===== src/rtl/fault_coverage_collector.sv =====
// Sink for parallel stuck-at fault-simulator detect words: coverage masks, first-detect table, counts.
// Optional macro FAULT_COLLECT_EARLY_STOP_EN closes the session as soon as every fault is covered.
module fault_coverage_collector #(
   parameter int NUM_NETS = 8,
   parameter int VEC_W    = 4
) (
   input  logic                                CLK,
   input  logic                                RST,
   input  logic                                START,
   input  logic                                IN_VALID,
   output logic                                IN_READY,
   input  logic [VEC_W-1:0]                    IN_VECTOR,
   input  logic [NUM_NETS-1:0]                 IN_DETECT_SA0,
   input  logic [NUM_NETS-1:0]                 IN_DETECT_SA1,
   input  logic                                IN_LAST,
   output logic [NUM_NETS-1:0]                 COVERED_SA0,
   output logic [NUM_NETS-1:0]                 COVERED_SA1,
   output logic [$clog2(2*NUM_NETS+1)-1:0]     DET_COUNT,
   output logic [VEC_W:0]                      VEC_COUNT,
   output logic                                DONE,
   output logic                                FULL_COVERAGE,
   input  logic                                RD_EN,
   input  logic [$clog2(2*NUM_NETS):0]         RD_ADDR,
   output logic                                RD_VALID,
   output logic                                RD_DETECTED,
   output logic [VEC_W-1:0]                    RD_FIRST_VEC
);
   localparam int NF     = 2 * NUM_NETS;
   localparam int DET_W  = $clog2(2 * NUM_NETS + 1);
   localparam int ADDR_W = $clog2(2 * NUM_NETS) + 1;
   localparam int VCNT_W = VEC_W + 1;

   typedef enum logic [1:0] {ST_IDLE, ST_COLLECT, ST_DONE} state_t;

   state_t              state_q, state_d;
   logic [NUM_NETS-1:0] cov0_q, cov0_d, cov1_q, cov1_d;
   logic [NUM_NETS-1:0] newly0, newly1;
   logic [NF-1:0]       newAll, covAll;
   logic [DET_W-1:0]    det_q, det_d, newCount;
   logic [VCNT_W-1:0]   vec_q, vec_d;
   logic                full_q, full_d;
   logic [VEC_W-1:0]    firstVec_q [NF];
   logic                rdValid_q, rdDet_q;
   logic [VEC_W-1:0]    rdFirst_q;
   logic                inReady, accept;

   assign inReady = (state_q == ST_COLLECT) && !START;
   assign accept  = IN_VALID && inReady;
   assign newly0  = IN_DETECT_SA0 & ~cov0_q;
   assign newly1  = IN_DETECT_SA1 & ~cov1_q;
   assign newAll  = {newly1, newly0};
   assign covAll  = {cov1_q, cov0_q};

   always_comb begin
      state_d  = state_q;
      cov0_d   = cov0_q;
      cov1_d   = cov1_q;
      det_d    = det_q;
      vec_d    = vec_q;
      full_d   = full_q;
      newCount = '0;
      for (int j = 0; j < NUM_NETS; j++) begin
         newCount = newCount + DET_W'(newly0[j]) + DET_W'(newly1[j]);
      end
      // START wins over a same-cycle beat; that beat is simply never accepted.
      if (START) begin
         cov0_d  = '0;
         cov1_d  = '0;
         det_d   = '0;
         vec_d   = '0;
         full_d  = 1'b0;
         state_d = ST_COLLECT;
      end else if (accept) begin
         cov0_d = cov0_q | IN_DETECT_SA0;
         cov1_d = cov1_q | IN_DETECT_SA1;
         det_d  = det_q + newCount;
         if (vec_q != {VCNT_W{1'b1}}) begin
            vec_d = vec_q + VCNT_W'(1);
         end
         full_d = (det_d == DET_W'(NF));
`ifdef FAULT_COLLECT_EARLY_STOP_EN
         if (IN_LAST || full_d) begin
            state_d = ST_DONE;
         end
`else
         if (IN_LAST) begin
            state_d = ST_DONE;
         end
`endif
      end
   end

   always_ff @(posedge CLK) begin
      if (RST) begin
         state_q <= ST_IDLE;
         cov0_q  <= '0;
         cov1_q  <= '0;
         det_q   <= '0;
         vec_q   <= '0;
         full_q  <= 1'b0;
      end else begin
         state_q <= state_d;
         cov0_q  <= cov0_d;
         cov1_q  <= cov1_d;
         det_q   <= det_d;
         vec_q   <= vec_d;
         full_q  <= full_d;
      end
   end

   // Only faults newly detected by this beat capture the vector; earlier entries are preserved.
   always_ff @(posedge CLK) begin
      for (int f = 0; f < NF; f++) begin
         if (RST || START) begin
            firstVec_q[f] <= '0;
         end else if (accept && newAll[f]) begin
            firstVec_q[f] <= IN_VECTOR;
         end
      end
   end

   // Reads see the registered state, so a read alongside an update returns pre-update data.
   always_ff @(posedge CLK) begin
      if (RST) begin
         rdValid_q <= 1'b0;
         rdDet_q   <= 1'b0;
         rdFirst_q <= '0;
      end else begin
         rdValid_q <= RD_EN;
         if (RD_EN) begin
            rdDet_q   <= 1'b0;
            rdFirst_q <= '0;
            for (int f = 0; f < NF; f++) begin
               if (RD_ADDR == ADDR_W'(f)) begin
                  rdDet_q   <= covAll[f];
                  rdFirst_q <= firstVec_q[f];
               end
            end
         end
      end
   end

   assign IN_READY      = inReady;
   assign COVERED_SA0   = cov0_q;
   assign COVERED_SA1   = cov1_q;
   assign DET_COUNT     = det_q;
   assign VEC_COUNT     = vec_q;
   assign DONE          = (state_q == ST_DONE);
   assign FULL_COVERAGE = full_q;
   assign RD_VALID      = rdValid_q;
   assign RD_DETECTED   = rdDet_q;
   assign RD_FIRST_VEC  = rdFirst_q;

endmodule


===== config.mk =====
export PLATFORM = asap7
export DESIGN_NAME = fault_coverage_collector
export DESIGN_NICKNAME = d
export VERILOG_FILES = /design/src/rtl/fault_coverage_collector.sv
export SDC_FILE = /design/constraint.sdc
export NUM_CORES = 1
export LEC_CHECK = 0
export ABC_AREA = 1
export BUFFER_PORTS_ARGS = -buffer_cell BUFx2_ASAP7_75t_R
export CAP_MARGIN = 20
export CORE_ASPECT_RATIO = 0.7
export CORE_MARGIN = 2
export CORE_UTILIZATION = 40
export CORNER = BC
export CTS_CLUSTER_DIAMETER = 15
export CTS_CLUSTER_SIZE = 8
export DETAILED_ROUTE_END_ITERATION = 7
export HOLD_SLACK_MARGIN = 10.0
export SLEW_MARGIN = 10
export SYNTH_ARGS = -nofsm -noshare
export SYNTH_HDL_FRONTEND = slang
export SYNTH_SLANG_ARGS = --single-unit

===== constraint.sdc =====
# times in ps, capacitances in fF
create_clock -name CLK -period 710 [get_ports CLK]
set_clock_uncertainty 15 [all_clocks]
set_input_delay 35.5 -clock CLK [delete_from_list [all_inputs] [get_ports CLK]]
set_output_delay 35.5 -clock CLK [all_outputs]
set_load 2 [all_outputs]

==> flow_summary.yaml <==
run_status:
  status: "finished, final reports clean"
critical_path:
  setup.worst_path.end: "FULL_COVERAGE$_SDFFE_PP0P_"
  crit_family: "adder cells"
  worstPathArrival_ps: 501
  startpoint: "COVERED_SA0[2]$_SDFFE_PP0P_"
  cp_cell_sequence: "AND2x2, FAx1, INVx1, FAx1, INVx1, FAx1, INVx1, FAx1, INVx1, FAx1, AOI21x1, OA21x2, FAx1, XNOR2x2, XOR2x2, OR5x1, AOI21x1"
  cp.depth: 17
  cpPeakStageDelay_ps: 45
  critical_path_class: "flip-flop to flip-flop"
  r2r-end: "FULL_COVERAGE$_SDFFE_PP0P_"
  crit_slowest_cell: "FAx1"
  crit_buf_inv: 4
  crit_top_cell: "FAx1"
  path_max_fanout: 3
  worstSetupStartpointType: "flip-flop"
  rr_worst_depth: 17
  rrSetupSlack_ps: 233
  worstReg2RegStart: "COVERED_SA0[2]$_SDFFE_PP0P_"
  critPathRequiredTime_ps: 734
  end_kind: "flip-flop"
synthesis:
  ys_async_sr_fraction_pct: 0
  yosysMostFrequentCell: "INVx1"
  syn_avg_cell_area_sq_um: 0.127
  ys_ff_latch: 99
  yosys.area.top_type: "DFFHQNx1"
  ys.flop_type: "DFFHQNx1"
  netlist_top_cells_area: "DFFHQNx1, AO22x1, INVx1"
  synthDistinctLibCells: 44
  syn_nets: 652
  netlist_instances: 608
  synth_area_sq_um: 77.2
  yosysWarningCount: 1
  ys_top_cells_by_count: "INVx1, DFFHQNx1, AO22x1"
  yosysTopAreaCellShare_pct: 37.4
  ys_seq_area_share_pct: 37.4
global_routing:
  grt_use_total_pct: 6.73
  grt_pass1_wl_um: 2760
  grt_max_degree: 58
  gr-total-overflow: 0
  grt_pass1_vias: 5091
routing:
  dr.pass1.iters: 4
  drtIter0Drc: 111
  drc: 0
  postRouteAntennaNets: 0
  vias: 5525
  drt-total-wl_um: 1790
  wire_per_inst_um: 2.23
  avgViaCountPerCell: 6.89
timing:
  hold_viol_final: 0
  slew_viol_final: 0
  fin_hold_ws_ps: 11.9
  rsz0062_at_grt: "no"
  fmax_mhz: 2100
  fin_crit_sh_pct: 67.2
  min_period_ps: 477
  final-setup-viol-count: 0
  maxSlewHeadroom_pct: 33.1
  tightest_slew_ps: 214
  fin_setup_tns_ps: 0
cells_and_area:
  seq_area_sq_um: 28.9
  area_growth_pct: 14.3
  nets: 757
  final_area_sq_um: 88.2
  fin_cells: 802
  diodes: 0
  multi_input_area_sq_um: 40.1
  drive_gt1_share_pct: 30.2
  nFillCells: 985
job:
  maxCapViolCount: 0
die:
  die_area_sq_um: 322
  start_util_pct: 41.2
  row_count: 42
  die_h_um: 15.6
  die_w_um: 20.6
  core_sq_um: 187
  ioPinCount: 66
place:
  dp_hpwl_um: 1340
  placedCellCount: 734
  placed_area_sq_um: 82.2
  io_buffers: 65
  place_congestion: 0.540
clock_tree:
  clk_pin_slew_ps: 24
  clock_path_buffers: 2
  cts_max_level: 3
  cts_root_buffer: "BUFx4"
  cts_tree: "built"
  ctsHoldBuffers: 50
  cts_setup_buffers: 0
  clk_latency_ps: 52
  numClockSinks: 99
  cts_made_buffers: 9
  ctsResizeCount: 0
power_and_ir_drop:
  power.density_nw_per_um2: 5230
  ir_worst_vdd_v: 0.00171
  p_leak_nw: 54.2
worst_hold_path:
  hold_path_class: "primary input to flip-flop"
-- worst min path at each step --
stage,startpoint,to,cells past startpoint
finish,IN_VECTOR[0],firstVec_q[1][12]$_SDFFCE_PN0P_,3
global route,IN_VECTOR[0],firstVec_q[1][20]$_SDFFCE_PN0P_,3
CTS,IN_VALID,FULL_COVERAGE$_SDFFE_PP0P_,5
detailed placement,VEC_COUNT[3]$_SDFFE_PP0P_,VEC_COUNT[3]$_SDFFE_PP0P_,1
global placement,VEC_COUNT[3]$_SDFFE_PP0P_,VEC_COUNT[3]$_SDFFE_PP0P_,1
floorplan,IN_VECTOR[0],firstVec_q[0][0]$_SDFFCE_PN0P_,1
-- flip-flops by register name, indices dropped and copies added (netlist names) --
| signal | flops |
|---|---|
| firstVec_q | 64 |
| COVERED_SA0 | 8 |
| COVERED_SA1 | 8 |
| DET_COUNT | 5 |
| VEC_COUNT | 5 |
| RD_FIRST_VEC | 4 |
| state_q | 2 |
| FULL_COVERAGE | 1 |
| RD_DETECTED | 1 |
| RD_VALID | 1 |
-- layout by cell type (no fill, tap or decap), drive strengths merged, types with 2 or more instances in the layout --
cell type	instances
AOI21	35
AND2	43
OR4	2
AO22	64
OAI21	9
AND3	35
AOI22	2
DFFHQN	99
AO221	2
XNOR2	3
AND4	2
AND5	2
NOR2	23
BUF	130
NOR3	10
AO21	33
INV	136
OA21	12
OR3	2
NAND3	9
FA	13
OR5	2
NAND2	38
XOR2	5
-- report_power, final --
part / switching [mW] / total (mW) / leakage, nW / internal, mW
Sequential: 0.00127 / 0.213 / 16.3 / 0.212
Combinational: 0.0607 / 0.106 / 36.1 / 0.0450
Clock: 0.0773 / 0.143 / 1.70 / 0.0659
Total: 0.139 / 0.462 / 54.2 / 0.323
-- layout make-up --
type,instances,area share [%]
multi-input cells,352,45.4
flip-flops and latches,99,32.7
repair buffers,117,9.67
inverters,134,6.89
well taps,84,2.78
clock buffers,13,1.97
clock inverters,3,0.595
-- worst register-to-register path: stages, from the launching register on --
cell	delay (ps)
DFFHQNx1	40
AND2x2	23
FAx1	41
INVx1	13
FAx1	36
INVx1	12
FAx1	29
INVx1	13
FAx1	45
INVx1	14
FAx1	40
AOI21x1	15
OA21x2	22
FAx1	17
XNOR2x2	29
XOR2x2	21
OR5x1	31
AOI21x1	10
-- cell families (layout without fill, tap and decap cells) --
kind of cell             Yosys count  count (layout)  share of synthesized area [%]
AND/OR/NAND/NOR                  169             169                           22.2
AO/OA/AOI/OAI                    162             162                           24.6
buffers and inverters            157             267                           10.7
flip-flops                        99              99                           37.4
adder cells (fa/ha/maj)           13              13                           3.44
XOR/XNOR                           8               8                           1.66
-- per-stage QoR --
step	power [mW]	setup slack, ps	utilization [%]
3_5_place_dp	0.320	232	43.9
3_3_place_gp	0.319	239	43.9
5_1_grt	0.473	217	47.1
2_1_floorplan	0.307	256	-
4_1_cts	0.463	234	47.0
6_report	0.462	233	47.1
-- per-layer routing --
metal | vias to the layer above | wire, um | GRT usage, %
M1 | 2169 | - | -
M4 | 45 | 186 | 2.93
M6 | 0 | 0 | 0
M5 | 0 | 36 | 1.10
M7 | - | 0 | 0
M2 | 3021 | 788 | 16.8
M3 | 290 | 776 | 12.0
Note: power is estimated with default switching activity, not from simulation.
